This run uses the ASAP7 PDK with modified .lib files. The gates' delay, capacitance and power values were changed, so the results differ from those of the original ASAP7. The other PDK files (.lef, .gds, wire RC) are unchanged.

`src/rtl/march_bist_engine.sv`:
```
// march_bist_engine
//   March C- self-test sequencer for a synchronous single-port SRAM with
//   per-lane write enables. Runs M0..M5 over addresses 0..DEPTH-1 for each
//   lane in turn, compares reads against the selected background, streams
//   one error record per failing read and reports pass/fail at the end.
//
// Ports
//   clk, reset          clock, synchronous active-high reset
//   start, bg_sel       run request; background (0 solid, 1 checkerboard)
//   busy, done, pass    run status (pass valid while done)
//   mem_addr/we/re      SRAM address, one-hot lane write enable, read strobe
//   mem_wdata/rdata     lane word replicated on write; full-width read data
//   err_valid/addr/lane/elem/syn/bit/multi   per-failure record
//   err_cnt             saturating failure count
module march_bist_engine #(
  parameter int ADDR_W    = 17,
  parameter int DEPTH     = 131072,
  parameter int LANE_W    = 8,
  parameter int LANES     = 2,
  parameter int ERR_CNT_W = 8,
  localparam int LANE_IDX_W = (LANES > 1) ? $clog2(LANES) : 1,
  localparam int BIT_W      = (LANE_W > 1) ? $clog2(LANE_W) : 1
) (
  input  logic                    clk,
  input  logic                    reset,
  input  logic                    start,
  input  logic                    bg_sel,
  output logic                    busy,
  output logic                    done,
  output logic                    pass,
  output logic [ADDR_W-1:0]       mem_addr,
  output logic [LANES-1:0]        mem_we,
  output logic                    mem_re,
  output logic [LANES*LANE_W-1:0] mem_wdata,
  input  logic [LANES*LANE_W-1:0] mem_rdata,
  output logic                    err_valid,
  output logic [ADDR_W-1:0]       err_addr,
  output logic [LANE_IDX_W-1:0]   err_lane,
  output logic [2:0]              err_elem,
  output logic [LANE_W-1:0]       err_syn,
  output logic [BIT_W-1:0]        err_bit,
  output logic                    err_multi,
  output logic [ERR_CNT_W-1:0]    err_cnt
);

  localparam logic [1:0] S_IDLE  = 2'd0;
  localparam logic [1:0] S_RUN   = 2'd1;
  localparam logic [1:0] S_DRAIN = 2'd2;
  localparam logic [1:0] S_DONE  = 2'd3;

  localparam logic [ADDR_W-1:0]     LAST_IDX  = ADDR_W'(DEPTH - 1);
  localparam logic [LANE_IDX_W-1:0] LAST_LANE = LANE_IDX_W'(LANES - 1);

  // sequencer state: counters describe the next operation to issue
  logic [1:0]            state_q, state_d;
  logic                  drain_q, drain_d;
  logic                  bg_q, bg_d;
  logic [LANE_IDX_W-1:0] lane_q, lane_d;
  logic [2:0]            elem_q, elem_d;
  logic [ADDR_W-1:0]     idx_q, idx_d;
  logic                  ph_q, ph_d;

  // issue stage (drives the SRAM) and its read context
  logic [LANES-1:0]      we_q;
  logic                  re_q;
  logic [ADDR_W-1:0]     addr_q;
  logic [LANE_W-1:0]     wdata_q;
  logic [LANE_IDX_W-1:0] rd_lane_q;
  logic [2:0]            rd_elem_q;
  logic [LANE_W-1:0]     rd_exp_q;

  // compare stage: aligned with mem_rdata
  logic                  pend_v_q;
  logic [ADDR_W-1:0]     pend_addr_q;
  logic [LANE_IDX_W-1:0] pend_lane_q;
  logic [2:0]            pend_elem_q;
  logic [LANE_W-1:0]     pend_exp_q;

  // result registers
  logic                  err_valid_q;
  logic [ADDR_W-1:0]     err_addr_q;
  logic [LANE_IDX_W-1:0] err_lane_q;
  logic [2:0]            err_elem_q;
  logic [LANE_W-1:0]     err_syn_q;
  logic [BIT_W-1:0]      err_bit_q;
  logic                  err_multi_q;
  logic [ERR_CNT_W-1:0]  err_cnt_q;
  logic                  err_seen_q;
  logic                  done_q;
  logic                  pass_q;

  // combinational
  logic                  starting, issue, two_op, is_read, bit_val, last_op;
  logic [LANE_IDX_W-1:0] c_lane;
  logic [2:0]            c_elem;
  logic [ADDR_W-1:0]     c_idx, c_addr;
  logic                  c_ph, c_bg;
  logic [LANE_W-1:0]     c_data;
  logic [LANES-1:0]      we_mask;
  logic [LANE_W-1:0]     rd_slice, syn;
  logic                  mismatch, found, multi;
  logic [BIT_W-1:0]      low_bit;

  // The first operation is issued on the same edge that accepts start, so
  // the current-op view is forced to lane 0 / M0 / index 0 while starting.
  always_comb begin
    starting = start && (state_q == S_IDLE || state_q == S_DONE);
    issue    = starting || (state_q == S_RUN);
    c_lane   = starting ? '0 : lane_q;
    c_elem   = starting ? '0 : elem_q;
    c_idx    = starting ? '0 : idx_q;
    c_ph     = starting ? 1'b0 : ph_q;
    c_bg     = starting ? bg_sel : bg_q;

    two_op  = (c_elem >= 3'd1) && (c_elem <= 3'd4);
    is_read = (c_elem == 3'd5) || (two_op && !c_ph);
    c_addr  = (c_elem == 3'd3 || c_elem == 3'd4) ? (LAST_IDX - c_idx) : c_idx;
    bit_val = is_read ? (c_elem == 3'd2 || c_elem == 3'd4)
                      : (c_elem == 3'd1 || c_elem == 3'd3);
    c_data  = {LANE_W{bit_val ^ (c_bg & c_addr[0])}};

    we_mask = '0;
    for (int unsigned l = 0; l < LANES; l++)
      we_mask[l] = (c_lane == LANE_IDX_W'(l));

    lane_d  = lane_q;
    elem_d  = elem_q;
    idx_d   = idx_q;
    ph_d    = ph_q;
    last_op = 1'b0;
    if (issue) begin
      lane_d = c_lane;
      elem_d = c_elem;
      idx_d  = c_idx;
      ph_d   = 1'b0;
      if (two_op && !c_ph) begin
        ph_d = 1'b1;
      end else if (c_idx != LAST_IDX) begin
        idx_d = c_idx + 1'b1;
      end else begin
        idx_d = '0;
        if (c_elem != 3'd5) begin
          elem_d = c_elem + 3'd1;
        end else begin
          elem_d = '0;
          if (c_lane == LAST_LANE) last_op = 1'b1;
          else                     lane_d  = c_lane + 1'b1;
        end
      end
    end

    state_d = state_q;
    drain_d = drain_q;
    bg_d    = bg_q;
    if (starting) begin
      state_d = S_RUN;
      bg_d    = bg_sel;
    end else begin
      case (state_q)
        S_RUN: if (last_op) begin
          state_d = S_DRAIN;
          drain_d = 1'b0;
        end
        S_DRAIN: begin
          drain_d = 1'b1;
          if (drain_q) state_d = S_DONE;
        end
        default: ;
      endcase
    end
  end

  // compare against the lane the read was issued for
  always_comb begin
    rd_slice = '0;
    for (int unsigned l = 0; l < LANES; l++)
      if (pend_lane_q == LANE_IDX_W'(l)) rd_slice = mem_rdata[l*LANE_W +: LANE_W];
    syn      = rd_slice ^ pend_exp_q;
    mismatch = pend_v_q && (syn != '0);
    multi    = (syn & (syn - 1'b1)) != '0;
    low_bit  = '0;
    found    = 1'b0;
    for (int unsigned b = 0; b < LANE_W; b++) begin
      if (syn[b] && !found) begin
        low_bit = BIT_W'(b);
        found   = 1'b1;
      end
    end
  end

  always_ff @(posedge clk) begin
    if (reset) begin
      state_q     <= S_IDLE;
      drain_q     <= 1'b0;
      bg_q        <= 1'b0;
      lane_q      <= '0;
      elem_q      <= '0;
      idx_q       <= '0;
      ph_q        <= 1'b0;
      we_q        <= '0;
      re_q        <= 1'b0;
      addr_q      <= '0;
      wdata_q     <= '0;
      rd_lane_q   <= '0;
      rd_elem_q   <= '0;
      rd_exp_q    <= '0;
      pend_v_q    <= 1'b0;
      pend_addr_q <= '0;
      pend_lane_q <= '0;
      pend_elem_q <= '0;
      pend_exp_q  <= '0;
      err_valid_q <= 1'b0;
      err_addr_q  <= '0;
      err_lane_q  <= '0;
      err_elem_q  <= '0;
      err_syn_q   <= '0;
      err_bit_q   <= '0;
      err_multi_q <= 1'b0;
      err_cnt_q   <= '0;
      err_seen_q  <= 1'b0;
      done_q      <= 1'b0;
      pass_q      <= 1'b0;
    end else begin
      state_q <= state_d;
      drain_q <= drain_d;
      bg_q    <= bg_d;
      lane_q  <= lane_d;
      elem_q  <= elem_d;
      idx_q   <= idx_d;
      ph_q    <= ph_d;

      we_q <= (issue && !is_read) ? we_mask : '0;
      re_q <= issue && is_read;
      if (issue) begin
        addr_q    <= c_addr;
        rd_lane_q <= c_lane;
        rd_elem_q <= c_elem;
        rd_exp_q  <= c_data;
        if (!is_read) wdata_q <= c_data;
      end

      pend_v_q    <= re_q;
      pend_addr_q <= addr_q;
      pend_lane_q <= rd_lane_q;
      pend_elem_q <= rd_elem_q;
      pend_exp_q  <= rd_exp_q;

      err_valid_q <= mismatch;
      if (mismatch) begin
        err_addr_q  <= pend_addr_q;
        err_lane_q  <= pend_lane_q;
        err_elem_q  <= pend_elem_q;
        err_syn_q   <= syn;
        err_bit_q   <= low_bit;
        err_multi_q <= multi;
      end

      if (starting) begin
        err_cnt_q  <= '0;
        err_seen_q <= 1'b0;
        done_q     <= 1'b0;
        pass_q     <= 1'b0;
      end else begin
        if (mismatch) begin
          err_seen_q <= 1'b1;
          if (err_cnt_q != '1) err_cnt_q <= err_cnt_q + 1'b1;
        end
        // the final read's compare lands on the same edge that ends DRAIN
        if (state_q == S_DRAIN && drain_q) begin
          done_q <= 1'b1;
          pass_q <= !(err_seen_q || mismatch);
        end
      end
    end
  end

  assign busy      = (state_q == S_RUN) || (state_q == S_DRAIN);
  assign done      = done_q;
  assign pass      = pass_q;
  assign mem_addr  = addr_q;
  assign mem_we    = we_q;
  assign mem_re    = re_q;
  assign mem_wdata = {LANES{wdata_q}};
  assign err_valid = err_valid_q;
  assign err_addr  = err_addr_q;
  assign err_lane  = err_lane_q;
  assign err_elem  = err_elem_q;
  assign err_syn   = err_syn_q;
  assign err_bit   = err_bit_q;
  assign err_multi = err_multi_q;
  assign err_cnt   = err_cnt_q;

endmodule
```
`config.mk`:
```
export PLATFORM = asap7
export DESIGN_NAME = march_bist_engine
export DESIGN_NICKNAME = d
export VERILOG_FILES = /design/src/rtl/march_bist_engine.sv
export SDC_FILE = /design/constraint.sdc
export NUM_CORES = 1
export LEC_CHECK = 0
export BC_NLDM_LIB_FILES = /design/modified/asap7sc7p5t_AO_RVT_FF_nldm_211120.lib /design/modified/asap7sc7p5t_INVBUF_RVT_FF_nldm_220122.lib /design/modified/asap7sc7p5t_OA_RVT_FF_nldm_211120.lib /design/modified/asap7sc7p5t_SIMPLE_RVT_FF_nldm_211120.lib /design/modified/asap7sc7p5t_SEQ_RVT_FF_nldm_220123.lib
export BUFFER_PORTS_ARGS = -buffer_cell BUFx4_ASAP7_75t_R
export CAP_MARGIN = 20
export CORE_MARGIN = 2
export CORE_UTILIZATION = 40
export CORNER = BC
export DETAILED_ROUTE_END_ITERATION = 6
export PLACE_DENSITY = 0.59
export SLEW_MARGIN = 20
export SYNTH_ARGS = -nofsm -noshare
export SYNTH_HDL_FRONTEND = slang
export SYNTH_SLANG_ARGS = --single-unit
```
`constraint.sdc`:
```
# times in ps, capacitances in fF
create_clock -name clk -period 450 [get_ports clk]
set_input_delay 45 -clock clk [delete_from_list [all_inputs] [get_ports clk]]
set_output_delay 45 -clock clk [all_outputs]
set_load 3 [all_outputs]
```
`asap7_excerpts/config.mk`:
```
# Some lines of asap7/config.mk
# The design's config.mk overrides what is set with ?=.
export DONT_USE_CELLS          = *x1p*_ASAP7* *xp*_ASAP7*
export DONT_USE_CELLS          += SDF* ICG*
export PLACE_DENSITY ?= 0.60
export MIN_ROUTING_LAYER       ?= M2
export MIN_CLK_ROUTING_LAYER   ?= M4
export MAX_ROUTING_LAYER       ?= M7
```
`asap7_excerpts/tech.lef`:
```
# Some lines of asap7/lef/asap7_tech_1x_201209.lef
LAYER M2
  TYPE ROUTING ;
  DIRECTION HORIZONTAL ;
  WIDTH 0.018 ;
  PITCH 0.045 0.036 ;
END M2
LAYER M3
  TYPE ROUTING ;
  DIRECTION VERTICAL ;
  PITCH 0.036 ;
  WIDTH 0.018 ;
END M3
LAYER M4
  TYPE ROUTING ;
  DIRECTION HORIZONTAL ;
  PITCH 0.048 ;
  WIDTH 0.024 ;
END M4
LAYER M5
  TYPE ROUTING ;
  DIRECTION VERTICAL ;
  PITCH 0.048 ;
  WIDTH 0.024 ;
END M5
LAYER M6
  TYPE ROUTING ;
  DIRECTION HORIZONTAL ;
  PITCH 0.064 ;
  WIDTH 0.032 ;
END M6
LAYER M7
  TYPE ROUTING ;
  DIRECTION VERTICAL ;
  PITCH 0.064 ;
  WIDTH 0.032 ;
  TYPE ROUTING ;
  DIRECTION VERTICAL ;
END M7
# Some lines of asap7/lef/asap7sc7p5t_28_R_1x_220121a.lef
SITE asap7sc7p5t
  CLASS CORE ;
  SIZE 0.054 BY 0.270 ;
END asap7sc7p5t
```
`asap7_excerpts/setRC.tcl`:
```
# Some lines of asap7/setRC.tcl
# Resistance in kohm and capacitance in fF, per um of wire. Final timing uses extracted values instead.
set_layer_rc -layer M2 -resistance 4.62311E-02 -capacitance 1.84542E-01
set_layer_rc -layer M3 -resistance 3.63251E-02 -capacitance 1.53955E-01
set_layer_rc -layer M4 -resistance 2.03083E-02 -capacitance 1.89434E-01
set_layer_rc -layer M5 -resistance 1.93005E-02 -capacitance 1.71593E-01
set_layer_rc -layer M6 -resistance 1.18619E-02 -capacitance 1.76146E-01
set_layer_rc -layer M7 -resistance 1.25311E-02 -capacitance 1.47030E-01
set_wire_rc -signal -resistance 3.23151E-02 -capacitance 1.73323E-01
set_wire_rc -clock -resistance 5.13971E-02 -capacitance 1.44549E-01
```
`asap7_excerpts/modified/cells.lib`:
```
/* modified .lib: these are not the original PDK's values */
/* Excerpt of the modified library that the flow read. Cells: for some kinds of gate, the type with
   the most total area after synthesis of run 1. Some cells of the worst setup path after layout of
   run 1 are included. Some of that path's arcs have their delay table, with only the index points
   near the path's slews and loads. Where several tables fit an arc's edges, the slowest sets its
   delay; tables that set no delay on this path are left out. Further tables are examples, with
   their first few index points only. Units and nominal conditions, the same in each file, are given
   once. Everything else is left out. */
/* /design/modified/asap7sc7p5t_AO_RVT_FF_nldm_211120.lib (modified) */
library (asap7sc7p5t_AO_RVT_FF_nldm_211120) {
  delay_model : table_lookup;
  capacitive_load_unit (1,ff);
  leakage_power_unit : "1pW";
  time_unit : "1ps";
  voltage_unit : "1V";
  nom_voltage : 0.77;
  lu_table_template (delay_template_7x7_x1) {
    variable_1 : input_net_transition;
    variable_2 : total_output_net_capacitance;
  }
  cell (AO211x2_ASAP7_75t_R) {
    area : 0.23328;
    pin (Y) {
      direction : output;
      function : "(A1 * A2) + (B) + (C)";
      max_capacitance : 92.16;
      timing () {
        related_pin : "A1";
        timing_sense : positive_unate;
        timing_type : combinational;
        cell_rise (delay_template_7x7_x1) {
          index_1 ("40, 80");
          index_2 ("1.44, 2.88");
          values ( \
            "45.1136, 49.2037", \
            "56.3338, 60.4498" \
          );
        }
      }
    }
    pin (A1) {
      direction : input;
      capacitance : 1.27877;
    }
    pin (A2) {
      direction : input;
      capacitance : 1.21176;
    }
    pin (B) {
      direction : input;
      capacitance : 1.15684;
    }
    pin (C) {
      direction : input;
      capacitance : 1.2084;
    }
  }
  cell (AO21x1_ASAP7_75t_R) {
    area : 0.08748;
    leakage_power () {
      value : 75.4539;
    }
    pin (Y) {
      direction : output;
      function : "(A1 * A2) + (B)";
      max_capacitance : 46.08;
    }
    pin (A1) {
      direction : input;
      capacitance : 0.79361;
    }
    pin (A2) {
      direction : input;
      capacitance : 0.811741;
    }
    pin (B) {
      direction : input;
      capacitance : 0.812113;
    }
  }
}
/* /design/modified/asap7sc7p5t_INVBUF_RVT_FF_nldm_220122.lib (modified) */
library (asap7sc7p5t_INVBUF_RVT_FF_nldm_211120) {
  lu_table_template (delay_template_7x7_x1) {
    variable_1 : input_net_transition;
    variable_2 : total_output_net_capacitance;
  }
  cell (BUFx2_ASAP7_75t_R) {
    area : 0.0729;
    leakage_power () {
      value : 121.77;
    }
    pin (Y) {
      direction : output;
      function : "A";
      max_capacitance : 92.16;
    }
    pin (A) {
      direction : input;
      capacitance : 0.640517;
    }
  }
  cell (BUFx8_ASAP7_75t_R) {
    area : 0.17496;
    pin (Y) {
      direction : output;
      function : "A";
      max_capacitance : 368.64;
      timing () {
        related_pin : "A";
        timing_sense : positive_unate;
        timing_type : combinational;
        cell_fall (delay_template_7x7_x1) {
          index_1 ("10, 20, 40");
          index_2 ("46.08, 92.16, 184.32");
          values ( \
            "43.0347, 60.7704, 95.55", \
            "47.4372, 65.0772, 99.8754", \
            "55.1723, 72.9424, 107.604" \
          );
        }
      }
    }
    pin (A) {
      direction : input;
      capacitance : 1.04141;
    }
  }
  cell (INVx1_ASAP7_75t_R) {
    area : 0.04374;
    leakage_power () {
      value : 30.9854;
    }
    pin (Y) {
      direction : output;
      function : "!A";
      max_capacitance : 46.08;
    }
    pin (A) {
      direction : input;
      capacitance : 0.765762;
    }
  }
  cell (INVx3_ASAP7_75t_R) {
    area : 0.0729;
    pin (Y) {
      direction : output;
      function : "!A";
      max_capacitance : 92.16;
      timing () {
        related_pin : "A";
        timing_sense : negative_unate;
        timing_type : combinational;
        cell_rise (delay_template_7x7_x1) {
          index_1 ("10, 20, 40, 80");
          index_2 ("11.52, 23.04");
          values ( \
            "23.0326, 38.2427", \
            "28.1778, 43.7027", \
            "37.5201, 54.3964", \
            "50.0624, 72.6163" \
          );
        }
      }
    }
    pin (A) {
      direction : input;
      capacitance : 2.19458;
    }
  }
}
/* /design/modified/asap7sc7p5t_OA_RVT_FF_nldm_211120.lib (modified) */
library (asap7sc7p5t_OA_RVT_FF_nldm_211120) {
  lu_table_template (delay_template_7x7_x1) {
    variable_1 : input_net_transition;
    variable_2 : total_output_net_capacitance;
  }
  power_lut_template (power_template_7x7_x1) {
    variable_1 : input_transition_time;
    variable_2 : total_output_net_capacitance;
  }
  cell (OA211x2_ASAP7_75t_R) {
    area : 0.11664;
    leakage_power () {
      value : 158.213;
    }
    pin (Y) {
      direction : output;
      function : "(A1 * B * C) + (A2 * B * C)";
      max_capacitance : 92.16;
      timing () {
        related_pin : "B";
        timing_sense : positive_unate;
        timing_type : combinational;
        when : "(A1 * !A2 * C)";
        cell_rise (delay_template_7x7_x1) {
          index_1 ("20, 40, 80");
          index_2 ("1.44, 2.88");
          values ( \
            "33.0899, 37.1987", \
            "37.8671, 42.011", \
            "44.5775, 48.8597" \
          );
        }
      }
      internal_power () {
        related_pin : "C";
        when : "(!A1 * A2 * B)";
        rise_power (power_template_7x7_x1) {
          index_1 ("5, 10");
          index_2 ("1.44, 2.88, 5.76");
          values ( \
            "0.391831, 0.402074, 0.41784", \
            "0.388197, 0.398094, 0.413996" \
          );
        }
      }
    }
    pin (A1) {
      direction : input;
      capacitance : 0.546578;
    }
    pin (A2) {
      direction : input;
      capacitance : 0.576123;
    }
    pin (B) {
      direction : input;
      capacitance : 0.441387;
    }
    pin (C) {
      direction : input;
      capacitance : 0.451734;
    }
  }
}
/* /design/modified/asap7sc7p5t_SIMPLE_RVT_FF_nldm_211120.lib (modified) */
library (asap7sc7p5t_SIMPLE_RVT_FF_nldm_250407) {
  lu_table_template (delay_template_7x7) {
    variable_1 : input_net_transition;
    variable_2 : total_output_net_capacitance;
  }
  power_lut_template (power_template_7x7) {
    variable_1 : input_transition_time;
    variable_2 : total_output_net_capacitance;
  }
  cell (AND2x2_ASAP7_75t_R) {
    area : 0.08748;
    cell_leakage_power : 136.17;
    leakage_power () {
      value : 136.17;
    }
    pin (Y) {
      direction : output;
      function : "(A * B)";
      max_capacitance : 92.16;
      timing () {
        related_pin : "B";
        timing_sense : positive_unate;
        timing_type : combinational;
        cell_rise (delay_template_7x7) {
          index_1 ("10, 20");
          index_2 ("2.88, 5.76, 11.52");
          values ( \
            "32.9441, 40.6541, 54.7605", \
            "37.6883, 45.4349, 59.5214" \
          );
        }
      }
    }
    pin (A) {
      direction : input;
      capacitance : 0.74084;
    }
    pin (B) {
      direction : input;
      capacitance : 0.755884;
    }
  }
  cell (MAJx2_ASAP7_75t_R) {
    area : 0.13122;
    cell_leakage_power : 133.707;
    leakage_power () {
      value : 133.707;
    }
    pin (Y) {
      direction : output;
      function : "(A * B) + (A * C) + (B * C)";
      max_capacitance : 92.16;
      timing () {
        related_pin : "A";
        timing_sense : positive_unate;
        timing_type : combinational;
        cell_rise (delay_template_7x7) {
          index_1 ("5, 10, 20");
          index_2 ("1.44, 2.88, 5.76");
          values ( \
            "21.7695, 25.1376, 30.8993", \
            "23.6616, 27.0244, 32.7721", \
            "27.4043, 30.7571, 36.4914" \
          );
        }
      }
    }
    pin (A) {
      direction : input;
      capacitance : 0.884519;
    }
    pin (B) {
      direction : input;
      capacitance : 1.67594;
    }
    pin (C) {
      direction : input;
      capacitance : 1.44326;
    }
  }
  cell (NAND2x1_ASAP7_75t_R) {
    area : 0.08748;
    cell_leakage_power : 92.739;
    leakage_power () {
      value : 92.739;
    }
    pin (Y) {
      direction : output;
      function : "(!A) + (!B)";
      max_capacitance : 46.08;
      timing () {
        related_pin : "B";
        timing_sense : negative_unate;
        timing_type : combinational;
        cell_rise (delay_template_7x7) {
          index_1 ("80, 160");
          index_2 ("0.72, 1.44, 2.88");
          values ( \
            "27.9219, 35.2959, 46.9468", \
            "39.5546, 49.0419, 64.558" \
          );
        }
      }
    }
    pin (A) {
      direction : input;
      capacitance : 1.07898;
    }
    pin (B) {
      direction : input;
      capacitance : 1.08055;
    }
  }
  cell (NOR2x1_ASAP7_75t_R) {
    area : 0.08748;
    cell_leakage_power : 57.7999;
    leakage_power () {
      value : 57.7999;
    }
    pin (Y) {
      direction : output;
      function : "(!A * !B)";
      max_capacitance : 46.08;
    }
    pin (A) {
      direction : input;
      capacitance : 1.41627;
    }
    pin (B) {
      direction : input;
      capacitance : 1.43545;
    }
  }
  cell (NOR2x2_ASAP7_75t_R) {
    area : 0.1458;
    pin (Y) {
      direction : output;
      function : "(!A * !B)";
      max_capacitance : 92.16;
      timing () {
        related_pin : "B";
        timing_sense : negative_unate;
        timing_type : combinational;
        cell_fall (delay_template_7x7) {
          index_1 ("40, 80");
          index_2 ("1.44, 2.88");
          values ( \
            "18.4449, 24.0262", \
            "23.4887, 30.8205" \
          );
        }
      }
    }
    pin (A) {
      direction : input;
      capacitance : 2.7408;
    }
    pin (B) {
      direction : input;
      capacitance : 2.89455;
    }
  }
  cell (OR3x1_ASAP7_75t_R) {
    area : 0.08748;
    cell_leakage_power : 91.7364;
    leakage_power () {
      value : 91.7364;
    }
    pin (Y) {
      direction : output;
      function : "(A) + (B) + (C)";
      max_capacitance : 46.08;
      timing () {
        related_pin : "A";
        timing_sense : positive_unate;
        timing_type : combinational;
        cell_rise (delay_template_7x7) {
          index_1 ("5, 10");
          index_2 ("0.72, 1.44, 2.88");
          values ( \
            "13.081, 15.8066, 20.9152", \
            "14.9238, 17.6528, 22.7712" \
          );
        }
      }
    }
    pin (A) {
      direction : input;
      capacitance : 0.758286;
    }
    pin (B) {
      direction : input;
      capacitance : 0.711297;
    }
    pin (C) {
      direction : input;
      capacitance : 0.749671;
    }
  }
  cell (XNOR2x2_ASAP7_75t_R) {
    area : 0.16038;
    cell_leakage_power : 231.548;
    leakage_power () {
      value : 231.548;
    }
    pin (Y) {
      direction : output;
      function : "(A * B) + (!A * !B)";
      max_capacitance : 92.16;
      timing () {
        related_pin : "A";
        timing_sense : non_unate;
        timing_type : combinational;
        cell_rise (delay_template_7x7) {
          index_1 ("5, 10, 20");
          index_2 ("1.44, 2.88, 5.76");
          values ( \
            "22.6015, 25.0729, 29.5101", \
            "23.8609, 26.3382, 30.7709", \
            "26.0651, 28.5393, 32.9834" \
          );
        }
      }
      internal_power () {
        related_pin : "B";
        rise_power (power_template_7x7) {
          index_1 ("5, 10");
          index_2 ("1.44, 2.88, 5.76");
          values ( \
            "2.58815, 2.62899, 2.66365", \
            "2.56342, 2.60182, 2.6386" \
          );
        }
      }
    }
    pin (A) {
      direction : input;
      capacitance : 1.16882;
    }
    pin (B) {
      direction : input;
      capacitance : 1.09549;
    }
  }
}
/* /design/modified/asap7sc7p5t_SEQ_RVT_FF_nldm_220123.lib (modified) */
library (asap7sc7p5t_SEQ_RVT_FF_nldm_220123) {
  lu_table_template (delay_template_7x7) {
    variable_1 : input_net_transition;
    variable_2 : total_output_net_capacitance;
  }
  power_lut_template (passive_power_template_7x1) {
    variable_1 : input_transition_time;
  }
  cell (DFFHQNx1_ASAP7_75t_R) {
    area : 0.2916;
    leakage_power () {
      value : 221.526;
    }
    pin (QN) {
      direction : output;
      function : "IQN";
      max_capacitance : 46.08;
    }
    pin (CLK) {
      direction : input;
      capacitance : 0.50113;
      internal_power () {
        when : "(!D * !QN)";
        fall_power (passive_power_template_7x1) {
          index_1 ("5, 10");
          values ( \
            "0.802932, 0.796451" \
          );
        }
      }
    }
    pin (D) {
      direction : input;
      capacitance : 0.596496;
    }
    ff (IQN,IQNN) {
      clocked_on : "CLK";
      next_state : "!D";
    }
  }
  cell (DFFHQNx2_ASAP7_75t_R) {
    area : 0.30618;
    pin (QN) {
      direction : output;
      function : "IQN";
      max_capacitance : 92.16;
      timing () {
        related_pin : "CLK";
        timing_sense : non_unate;
        timing_type : rising_edge;
        cell_fall (delay_template_7x7) {
          index_1 ("10, 20, 40");
          index_2 ("5.76, 11.52");
          values ( \
            "58.8292, 69.8924", \
            "61.9172, 72.9812", \
            "66.3783, 77.4405" \
          );
        }
      }
    }
    pin (CLK) {
      direction : input;
      capacitance : 0.501081;
    }
    pin (D) {
      direction : input;
      capacitance : 0.596691;
    }
    ff (IQN,IQNN) {
      clocked_on : "CLK";
      next_state : "!D";
    }
  }
}
```
The following results are with the modified .lib, not the original.
Word level (Yosys, flattened, before mapping)
Index checks and enable logic that the tools add are counted.
Widths: inputs -> output; s select.

operators by class
  add/subtract/negate cells = 6
  magnitude comparators = 2
  eq/ne operators = 15
  multiplexer cells = 43
  bitwise operators = 8
  reductions and logical operators = 44

operator list
  kind                    count
  $mux 17                 4
  $mux 3                  10
  $mux 1                  24
  $add 17x1->17 const B   1
  $ne 17x17->1 const B    1
  $sub 17x17->17 const A  1
  $reduce_bool 8->1       2
  $logic_and 1x1->1       14
  $logic_not 1->1         10
  $ne 3x3->1 const B      3
  $reduce_and 3->1        3
  $add 8x1->8 const B     1
  $and 8x8->8             1
  $logic_or 1x1->1        8
  $mux 8                  1
  $ne 8x8->1 const B      1
  $sub 8x1->8 const B     1
  $xor 8x8->8             1
  $eq 3x2->1 const B      2
  $eq 3x3->1 const B      2
  $eq 2x2->1 const B      2
  $mux 2                  2
  $ne 2x2->1 const B      2
  $not 1->1               4
  15 further kinds        17

storage, ports and cells
  register bits after elaboration = 120
  input bits = 20
  output and inout port bits = 81
  logic and storage cells = 149

Logic depth before layout (Yosys ltp)
Gate-level depths: netlist of run 1.

  depth after elaboration = 24
  depth in mapped cells = 9
  gate-level depth less buffers = 7

Worst setup path after synthesis of run 1
OpenSTA, ideal clock, no wires.

  path type = register to register
  start point = register pend_lane_q
  end point = register err_addr_q[0], in the netlist err_addr[0]
  setup time = 16.9 ps
  arrival time = 382.3 ps
  data required time = 433.1 ps
  path slack = 50.8 ps
  stages on the path, launching flop included = 10
  period minus slack after synthesis = 399.2 ps
  cell sequence = DFFHQNx1 -> BUFx6f -> AND3x1 -> AOI21x1 -> AOI21x1 -> AND5x2 -> NOR2x2 -> BUFx2 -> NAND2x1 -> OA211x2

on the way
  cells in the longest elaborated chain, start to end = 4

ends and longest elaborated chain
  what                    line  source
  from (decl)             75    logic [LANE_IDX_W-1:0] pend_lane_q;
  from (signal assigned)  244   pend_lane_q <= rd_lane_q;
  $mux 8                  177   if (pend_lane_q == LANE_IDX_W'(l)) rd_slice = mem_rdata[l*LANE_W +: LANE_W];
  $xor 8x8->8             178   syn = rd_slice ^ pend_exp_q;
  $reduce_bool 8->1       179   mismatch = pend_v_q && (syn != '0);
  $logic_and 1x1->1       179
  to (signal assigned)    250   err_addr_q <= pend_addr_q;
  to (decl)               81    logic [ADDR_W-1:0] err_addr_q;

No other way between the ends.
A chain may end at the register's enable or synchronous reset.

Worst setup path after layout of run 1
  start point = register pend_lane_q
  end point = register err_addr_q[5], in the netlist err_addr[5]

The elaborated chain is that of the path after synthesis.

The excerpt's cells in the synthesized netlist of run 1
cells by type
  library cell                   count  area (um^2)
  DFFHQNx1                       120    34.992
  OA211x2                        51     5.949
  XNOR2x2                        27     4.330
  NOR2x1                         43     3.762
  INVx1                          84     3.674
  NAND2x1                        42     3.674
  BUFx2                          45     3.280
  AO21x1                         36     3.149
  AND2x2                         31     2.712
  OR3x1                          27     2.362
  AO211x2                        2      0.467
  NOR2x2                         1      0.146
  MAJx2                          1      0.131
  types not in the excerpt (25)  130    14.988
  total                          640    83.616

Worst setup path after layout of run 1, arc by arc
Loads are pin plus wire capacitance. Wire resistance can move a delay away from a plain table lookup.

start of the path
  path type = register to register
  launch clock arrival = 80.8 ps

arc by arc
  library cell  timing arc  transitions   input wire delay (ps)  input transition (ps)  fanout  load (fF)  arc delay (ps)
  DFFHQNx2      CLK -> QN   rise -> fall  0.0                    14.2                   5       5.78       59.9
  INVx3         A -> Y      fall -> rise  0.5                    32.9                   15      15.26      37.6
  AO211x2       A1 -> Y     rise -> rise  3.0                    59.9                   2       1.93       52.1
  AND2x2        B -> Y      rise -> rise  0.1                    17.6                   5       5.23       42.5
  AND5x2        C -> Y      rise -> rise  0.8                    35.7                   5       6.94       72.9
  NOR2x2        B -> Y      rise -> fall  1.5                    52.7                   1       1.09       18.6
  BUFx8         A -> Y      fall -> fall  0.1                    35.7                   58      51.45      42.8
  NAND2x1       B -> Y      fall -> rise  32.3                   111.2                  1       0.66       31.8
  OA211x2       B -> Y      rise -> rise  0.1                    34.6                   1       0.74       34.5

end of the path
  arrival time = 511.9 ps
  data required time = 518.8 ps
  path slack = 6.9 ps

The following results are with the modified .lib, not the original.
==> results_dict.tcl, run 1 <==
set metrics [dict create \
    power.combinational.fraction 0.131 \
    grt_first_pass_wirelength_um 2610 \
    final.period_utilization 0.985 \
    h_tree_depth 4 \
    worst-slew-pin-transition_ps 146 \
    drt-wirelength-per-cell_um 1.99 \
    netlist_top_cells_area "DFFHQNx1_ASAP7_75t_R 42%, OA211x2_ASAP7_75t_R 7.1%, XNOR2x2_ASAP7_75t_R 5.2%" \
    floorplan.core_area_um2 202 \
    diodes 0 \
    finalWorstPathRequiredPeriod_ps 443 \
    ys_seq_elements 120 \
    yosysWarnings 1 \
    synthesis.nets 660 \
    critPathRequiredTime_ps 519 \
    die_h_um 18.5 \
    maximum_capacitance_violations 0 \
    drtIter0Drc 195 \
    ir_worst_vdd_v 0.00334 \
    seq_power_share 0.408 \
    path_delay_family "simple AND/OR/NAND/NOR gates" \
    floorplan.initialDensity 0.415 \
    placed_cells_incl_taps 806 \
    setup_tns_ps 0 \
    tritoncts_num_sinks 120 \
    critical-path-max-stage-delay_ps 73 \
    design_power_total_mw 1.15 \
    avgSynthCellArea_um2 0.131 \
    worst-setup-path-type "register to register" \
    clockPowerShare 0.460 \
    cts_buffers 17 \
    fill_cells 1031 \
    power.net_switching_mw 0.269 \
    gp_congestion 0.561 \
    clock.fmax_ghz 2.26 \
    min_delay_worst_endpoint "bg_q" \
    synth_seq_area_share 0.418 \
    gr-usage-all-layers 0.0590 \
    clk_transition_reported_paths_ps 15 \
    mappedNetlistArea_um2 83.6 \
    crit-reg2reg-capture "err_addr[5]" \
    timing.hold.worst.start "bg_sel" \
    timing.rr.start "pend_lane_q" \
    number_of_pins_with_negative_max_slew_slack_in_the_final_report 0 \
    worstSkewPairLatency_ps 83 \
    clock-skew-final_ps 5.10 \
    final_hold_viol_count 0 \
    drc 0 \
    final_cells 841 \
    fraction_of_final_layout_cells_with_drive_strength_greater_than_1 0.426 \
    routed_via_count 5653 \
    root_buffer_master "BUFx4_ASAP7_75t_R" \
    timing.slew.headroom 0.543 \
    rr_worst_depth 8 \
    internal_power_mw 0.876 \
    worst-path-max-fanout 58 \
    synth_largest_type_area_fraction 0.418 \
    endpoint_kind "register" \
    synth.lib_cells_used.distinct 38 \
    place.detailed.hpwl_um 1250 \
    chipWidth_um 18.5 \
    post-synth-top-area-cell "DFFHQNx1_ASAP7_75t_R" \
    syn2layout_area_growth_pct 19.0 \
    power.leakage_nw 93.2 \
    maximum_number_of_pins_on_one_net_before_global_route_repair 59 \
    timing.reg2reg.setup_slack_ps 7 \
    layout.cells.most_common "DFFHQNx1_ASAP7_75t_R" \
    grt-ovfl-total 0 \
    hold_path_depth 3 \
    fin_nets 744 \
    drtPass1Iterations 4 \
    layout.cells.most_common_list "119 x DFFHQNx1_ASAP7_75t_R, 101 x BUFx4_ASAP7_75t_R, 83 x INVx1_ASAP7_75t_R" \
    die_area_um2 341 \
    run_status "complete, no violations" \
    sw_frac_of_total 0.235 \
    floorplan.io_pins 101 \
    first_global_vias 5059 \
    num_rows 52 \
    buffers_from_clock_root_to_sink_at_most 2 \
    cts_tree "done" \
    hold_path.class "input pin to register" \
    dp_worst_setup_slack_ps 7.28 \
    wl_um 1670 \
    critPathLaunch "pend_lane_q" \
    critical_path.cell_chain "INVx3 -> AO211x2 -> AND2x2 -> AND5x2 -> NOR2x2 -> BUFx8 -> NAND2x1 -> OA211x2" \
    drtAntennaViolNets 0 \
    timing.critical_path.buf_inv 2 \
    synthCells 640 \
    worstPathArrival_ps 512 \
    critical_path_start_type "register" \
    grt_setup_unrepaired "no" \
    port-buffer-count 100 \
    crit_path_top_delay_cell "AND5x2_ASAP7_75t_R" \
    vias_per_cell 6.72 \
    layout_setup_ws_ps 6.93 \
    finalSetupViolations 0 \
    p_per_area_nw_per_um2 11500 \
]
[Yosys cell counts (all sizes together)]
| library cell | number |
|---|---|
| AOI22 | 1 |
| MAJ | 1 |
| OR2 | 12 |
| AOI21 | 11 |
| AND2 | 31 |
| XOR2 | 6 |
| AO221 | 3 |
| OA33 | 1 |
| AO22 | 1 |
| NOR2 | 44 |
| AOI221 | 1 |
| AO21 | 37 |
| OAI21 | 9 |
| OA211 | 51 |
| OAI22 | 3 |
| OR5 | 5 |
| AND3 | 19 |
| AO211 | 2 |
| DFFHQN | 120 |
| AND5 | 1 |
| AOI211 | 1 |
| INV | 85 |
| OR4 | 11 |
| AO32 | 6 |
| OR3 | 27 |
| NOR3 | 2 |
| XNOR2 | 27 |
| BUF | 54 |
| OA21 | 16 |
| OA22 | 9 |
| NAND2 | 42 |
| AND4 | 1 |
[state kept, by name, indices dropped and copies added (netlist names), 2 cells and up]
signal and count:
err_bit 3, idx_q 17, mem_addr 17, err_cnt 8
pend_elem_q 3, err_addr 17, elem_q 3, state_q 2
pend_addr_q 17, err_elem 3, err_syn 8, mem_we 2
rd_elem_q 3
[worst reg2reg max path: stages (launching register included)]
cell and delay (ps):
DFFHQNx2_ASAP7_75t_R 60, INVx3_ASAP7_75t_R 38, AO211x2_ASAP7_75t_R 55, AND2x2_ASAP7_75t_R 43, AND5x2_ASAP7_75t_R 74, NOR2x2_ASAP7_75t_R 20
BUFx8_ASAP7_75t_R 43, NAND2x1_ASAP7_75t_R 64, OA211x2_ASAP7_75t_R 35
[power groups by stage]
| stage | clock, mW | sequential (mW) | combinational [mW] |
|---|---|---|---|
| after global routing | 0.547 | 0.468 | 0.156 |
| after CTS | 0.532 | 0.468 | 0.151 |
| final | 0.527 | 0.468 | 0.150 |
| after floorplan | 0 | 0.481 | 0.118 |
| after detailed placement | 0 | 0.483 | 0.150 |
| after global placement | 0 | 0.483 | 0.150 |
[logic make-up (layout without fill, tap and decap cells)]
family / Yosys count / after routing / share of synthesized area
AOI/OAI and AO/OA: 152 / 152 / 0.207
xor gates and xnor gates: 33 / 33 / 0.0633
adders and majority gates: 1 / 1 / 0.00157
buffers and inverters: 139 / 236 / 0.0954
DFF: 120 / 120 / 0.418
and+or+nand+nor: 195 / 195 / 0.214
[worst max-delay path by stage]
stage | cells past startpoint | to
floorplan | 9 | err_addr[0]
global placement | 8 | err_cnt[2]
detailed placement | 8 | err_cnt[2]
CTS | 8 | err_addr[5]
global route | 8 | err_addr[5]
finish | 8 | err_addr[5]
[metal layers]
layer  vias up  global-route usage  wire [um]
M1        2294                   -          -
M2        2975               0.134        699
M3         307               0.110        756
M4          77              0.0281        154
M5           0              0.0172         63
M6           0                   0          0
M7           -                   0          0
[layout make-up]
type,count,area [um^2],area share
Clock buffer,18,3.60,0.0362
Multi-Input combinational cell,381,40.6,0.408
Tap cell,104,3.03,0.0305
Inverter,85,3.76,0.0378
Clock inverter,14,1.46,0.0146
Timing Repair Buffer,119,12.0,0.121
Sequential cell,120,35.0,0.352
[timing repair]
item	4_1_cts	5_1_grt
hold buffers	0	0
resized for setup	0	3
setup buffers	0	3
endpoints found under the hold margin	0	0
setup endpoints to repair	0	20
[per-stage QoR]
| step | hold WS [ps] | util | area [um^2] |
|---|---|---|---|
| floorplan | 45.4 | - | 83.6 |
| global placement | 47.1 | 0.467 | 94.1 |
| detailed placement | 47.9 | 0.467 | 94.1 |
| CTS | 14.9 | 0.492 | 99.2 |
| global route | 14.4 | 0.493 | 99.5 |
| finish | 15.7 | 0.493 | 99.5 |
No activity file was read; power rests on OpenSTA's default activity.
==> run 2: changes to the inputs <==
Clock period 450 ps to 520 ps, I/O delays scaled along.
The following results are with the modified .lib, not the original.
==> run 2 against run 1 <==
Clock-buffer cell count stayed put; worst hold slack gained 3.4 ps; via count hardly changed; first-iteration DRC count decreased by 44%; non-clock buffer count shrank 6; sequential share of layout area up 0.19 points.
==> results_dict.tcl, run 2 (synthesis results as in run 1) <==
set metrics [dict create \
    layout_setup_ws_ps 36.3 \
    worstSkewPairLatency_ps 82 \
    grt-ovfl-total 0 \
    critical_path_start_type "register" \
    p_per_area_nw_per_um2 9880 \
    fill_cells 1034 \
    floorplan.io_pins 101 \
    gr-usage-all-layers 0.0606 \
    vias_per_cell 6.77 \
    post_cts_hold_fix_bufs 0 \
    drt-wirelength-per-cell_um 2.03 \
    diodes 0 \
    setup_tns_ps 0 \
    run_status "complete, no violations" \
    dp_worst_setup_slack_ps 11.4 \
    power.net_switching_mw 0.233 \
    grt_setup_unrepaired "no" \
    wl_um 1700 \
    first_global_vias 5183 \
    routed_via_count 5656 \
    finalSetupViolations 0 \
    final_cells 835 \
    cts_buffers 17 \
    layout.cells.most_common_list "120 x DFFHQNx1_ASAP7_75t_R, 101 x BUFx4_ASAP7_75t_R, 83 x INVx1_ASAP7_75t_R" \
    cts_tree "done" \
    drtPass1Iterations 4 \
    worstPathArrival_ps 553 \
    cpMostUsedCell "OA211x2_ASAP7_75t_R" \
    worst-setup-path-type "register to register" \
    critical-path-max-stage-delay_ps 86 \
    tritoncts_num_sinks 120 \
    clock-skew-final_ps 4.44 \
    clk_transition_reported_paths_ps 15 \
    hold_path.class "input pin to register" \
    maximum_number_of_pins_on_one_net_before_global_route_repair 39 \
    maximum_capacitance_violations 0 \
    finalWorstPathRequiredPeriod_ps 484 \
    power.combinational.fraction 0.131 \
    placed_cells_incl_taps 800 \
    port-buffer-count 100 \
    endpoint_kind "register" \
    critical_path.cell_chain "INVx2 -> OA211x2 -> AOI21x1 -> AND5x2 -> NOR2x2 -> BUFx3 -> NAND2x1 -> OA211x2" \
    ir_worst_vdd_v 0.00283 \
    internal_power_mw 0.745 \
    drtAntennaViolNets 0 \
    worst-path-max-fanout 17 \
    final.period_utilization 0.930 \
    power.leakage_nw 91.8 \
    drc 0 \
    critPathRequiredTime_ps 589 \
    sw_frac_of_total 0.238 \
    gp_congestion 0.563 \
    floorplan.initialDensity 0.415 \
    num_rows 52 \
    buffers_from_clock_root_to_sink_at_most 2 \
    postLayoutCoreUtil 0.491 \
    h_tree_depth 4 \
    fraction_of_final_layout_cells_with_drive_strength_greater_than_1 0.420 \
    grt_first_pass_wirelength_um 2700 \
    regArea_um2 35.0 \
    post-route-cell-area_um2 98.9 \
    chipWidth_um 18.5 \
    whs_ps 19.1 \
    timing.slew.headroom 0.608 \
    clock.fmax_ghz 2.07 \
    seq_power_share 0.414 \
    number_of_pins_with_negative_max_slew_slack_in_the_final_report 0 \
    multi_input_area_um2 40.6 \
    die_area_um2 341 \
    worst-slew-pin-transition_ps 126 \
    layout.cells.most_common "DFFHQNx1_ASAP7_75t_R" \
    drtIter0Drc 109 \
    die_h_um 18.5 \
    root_buffer_master "BUFx4_ASAP7_75t_R" \
    fin_nets 738 \
    final_hold_viol_count 0 \
    timing.reg2reg.setup_slack_ps 36 \
    floorplan.core_area_um2 202 \
    place.detailed.hpwl_um 1280 \
    postPlaceCellArea_um2 93.6 \
    syn2layout_area_growth_pct 18.3 \
    crit_path_top_delay_cell "AND5x2_ASAP7_75t_R" \
    design_power_total_mw 0.978 \
    clockPowerShare 0.455 \
]
run 2: cell types whose count changed in the layout (fill, tap and decap cells not counted), moves of 2 or more:
cell | before | now
INVx4_ASAP7_75t_R | 7 | 0
INVx3_ASAP7_75t_R | 5 | 7
INVx5_ASAP7_75t_R | 0 | 4
BUFx3_ASAP7_75t_R | 17 | 12
run 2: timing repair:
item | in CTS | in global routing
setup buffers | 0 | 3
resized for setup | 0 | 0
setup endpoints to repair | 0 | 19
run 2: area by class of cell:
cell class / count / area share
sequential: 120 / 0.354
clock inverter: 14 / 0.0169
timing repair buffer: 113 / 0.115
inverter: 85 / 0.0379
tap: 104 / 0.0307
multi-input combinational: 381 / 0.411
clock buffer: 18 / 0.0348
run 2: worst paths after layout:
check	startpoint	cells after the start	to
worst max register to register	pend_lane_q	8	err_elem[2]
worst min register to register	rd_exp_q[0]	1	pend_exp_q[0]
worst max-delay path	pend_lane_q	8	err_elem[2]
worst min-delay path	reset	2	idx_q[1]
run 2: power groups by stage:
| stage | Clock (mW) | Combinational [mW] | Sequential, mW |
|---|---|---|---|
| 2_1_floorplan | 0 | 0.102 | 0.416 |
| 4_1_cts | 0.450 | 0.129 | 0.405 |
| 3_5_place_dp | 0 | 0.128 | 0.418 |
| 3_3_place_gp | 0 | 0.128 | 0.418 |
| 6_report | 0.445 | 0.128 | 0.405 |
| 5_1_grt | 0.463 | 0.133 | 0.405 |
run 2: metal layers:
metal / track usage / wire, um
M4: 0.0271 / 136
M2: 0.135 / 707
M6: 0 / 0
M7: 0 / 0
M3: 0.115 / 790
M5: 0.0195 / 62
run 2: worst max-delay path, delay by kind of cell (launching register included):
family	cells	cell delay [ps]
flops	1	78
buf+inv	2	111
compound gates	3	125
simple gates	3	150
==> run 3: changes to the inputs <==
Settings changed: CORE_ASPECT_RATIO from default to 0.7, CTS_BUF_LIST from default to BUFx8_ASAP7_75t_R BUFx16f_ASAP7_75t_R.
The following results are with the modified .lib, not the original.
==> run 3 against run 2 <==
Via count increased by 0.39%; setup slack lost 19 ps; sequential share of layout area is 0.16 points lower; combinational power about the same; sequential power about the same; critical endpoint is now err_syn[4].
==> results_dict.tcl, run 3 (synthesis results as in run 1) <==
set metrics [dict create \
    postLayoutCoreUtil 0.486 \
    floorplan.io_pins 101 \
    timing.slew.headroom 0.561 \
    worstSkewPairLatency_ps 78 \
    layout.cells.most_common_list "120 x DFFHQNx1_ASAP7_75t_R, 101 x BUFx4_ASAP7_75t_R, 83 x INVx1_ASAP7_75t_R" \
    routed_via_count 5678 \
    timing.reg2reg.setup_slack_ps 17 \
    internal_power_mw 0.892 \
    cts_buffers 17 \
    crit-reg2reg-capture "err_syn[4]" \
    drtPass1Iterations 4 \
    grt_setup_unrepaired "no" \
    port-buffer-count 100 \
    place.detailed.hpwl_um 1260 \
    final_hold_viol_count 0 \
    layout.cells.most_common "DFFHQNx1_ASAP7_75t_R" \
    endpoint_kind "register" \
    drt-wirelength-per-cell_um 2.12 \
    drtIter0Drc 107 \
    hold_path_depth 2 \
    grt_first_pass_wirelength_um 2670 \
    post-route-cell-area_um2 99.4 \
    whs_ps 26.3 \
    timing.rr.start "pend_lane_q" \
    clock-skew-final_ps 6.12 \
    post_cts_hold_fix_bufs 0 \
    timing.hold.worst.start "reset" \
    power.net_switching_mw 0.250 \
    grt_use_m3 0.101 \
    hold_path.class "input pin to register" \
    grt_busiest_layer "M2" \
    final.period_utilization 0.967 \
    clockPowerShare 0.532 \
    design_power_total_mw 1.14 \
    seq_power_share 0.356 \
    fin_nets 732 \
    p_per_area_nw_per_um2 11500 \
    fraction_of_final_layout_cells_with_drive_strength_greater_than_1 0.415 \
    critical_path_start_type "register" \
    clk_transition_reported_paths_ps 12 \
    finalSetupViolations 0 \
    tritoncts_num_sinks 120 \
    groute.layer.m2.usage 0.151 \
    gp_congestion 0.554 \
    chipWidth_um 21.3 \
    clock.fmax_ghz 1.99 \
    maximum_capacitance_violations 0 \
    run_status "complete, no violations" \
    floorplan.core_area_um2 205 \
    worstPathArrival_ps 565 \
    diodes 0 \
    setup_tns_ps 0 \
    critPathRequiredTime_ps 582 \
    drc 0 \
    drtAntennaViolNets 0 \
    maximum_number_of_pins_on_one_net_before_global_route_repair 59 \
    ir_worst_vdd_v 0.00435 \
    rr_worst_depth 9 \
    groute.layer.m4.usage 0.0262 \
    worst-slew-pin-transition_ps 140 \
    worst-path-max-fanout 58 \
    power.combinational.fraction 0.112 \
    vias_per_cell 6.98 \
    worst-setup-path-type "register to register" \
    grt-ovfl-total 0 \
    finalWorstPathRequiredPeriod_ps 503 \
    syn2layout_area_growth_pct 18.9 \
    number_of_pins_with_negative_max_slew_slack_in_the_final_report 0 \
    num_rows 44 \
    cts_tree "done" \
    wl_um 1730 \
    root_buffer_master "BUFx8_ASAP7_75t_R" \
    die_area_um2 343 \
    buffers_from_clock_root_to_sink_at_most 2 \
    postPlaceCellArea_um2 92.8 \
    first_global_vias 5058 \
    power.leakage_nw 93.9 \
    gr-usage-all-layers 0.0600 \
    h_tree_depth 4 \
    min_delay_worst_endpoint "pend_addr_q[2]" \
    floorplan.initialDensity 0.409 \
    sw_frac_of_total 0.219 \
    die_h_um 16.1 \
]
-- run 3: cell count changes in the layout (fill, tap and decap cells not counted), sizes merged --
cell,previous run,this run
INV,97,99
BUF,131,125
CKINVDC,2,0
-- run 3: routing by layer --
layer / wire length (um) / vias up
M3: 721 / 261
M4: 138 / 62
M2: 811 / 3085
M1: - / 2270
M7: 0 / -
M6: 0 / 0
M5: 56 / 0
-- run 3: layout make-up --
cell class / instances / area, um^2
sequential: 120 / 35.0
fill: 1023 / 105
timing repair buffer: 107 / 10.8
clock inverter: 14 / 1.11
tap: 88 / 2.57
multi-input combinational: 381 / 40.6
inverter: 85 / 3.76
clock buffer: 18 / 5.48
-- run 3: worst max-delay path by stage --
| stage | cells past startpoint | startpoint | to |
|---|---|---|---|
| after global routing | 9 | pend_lane_q | err_syn[4] |
| after detailed placement | 8 | pend_lane_q | err_cnt[2] |
| final | 9 | pend_lane_q | err_syn[4] |
| after global placement | 8 | pend_lane_q | err_cnt[2] |
| after floorplan | 9 | pend_lane_q | err_addr[0] |
| after CTS | 8 | pend_lane_q | err_syn[4] |
-- run 3: critical path, cell delays in order, from the launching register on --
cell and delay (ps):
DFFHQNx1_ASAP7_75t_R 73, BUFx3_ASAP7_75t_R 41, OR3x1_ASAP7_75t_R 32, OA211x2_ASAP7_75t_R 42, AOI21x1_ASAP7_75t_R 35, AND5x2_ASAP7_75t_R 85
NOR2x2_ASAP7_75t_R 19, BUFx4_ASAP7_75t_R 62, NAND2x1_ASAP7_75t_R 40, OA211x2_ASAP7_75t_R 35
-- run 3: through the flow --
stage / cells / setup WS (ps)
2_1_floorplan: 640 / 121
3_3_place_gp: 781 / 24.6
3_5_place_dp: 781 / 12.9
4_1_cts: 813 / 12.9
5_1_grt: 813 / 7.52
6_report: 813 / 17.3
-- run 3: what timing repair did --
action,4_1_cts,5_1_grt
endpoints found under the hold margin,0,0
resized for setup,0,2
setup buffers,0,0
setup endpoints to repair,0,16
-- run 3: power groups by stage --
| stage | combinational [mW] | clock, mW | sequential, mW |
|---|---|---|---|
| final | 0.128 | 0.608 | 0.406 |
| after global routing | 0.133 | 0.626 | 0.406 |
| after CTS | 0.129 | 0.612 | 0.406 |
| after detailed placement | 0.128 | 0 | 0.418 |
| after global placement | 0.128 | 0 | 0.418 |
| after floorplan | 0.102 | 0 | 0.416 |
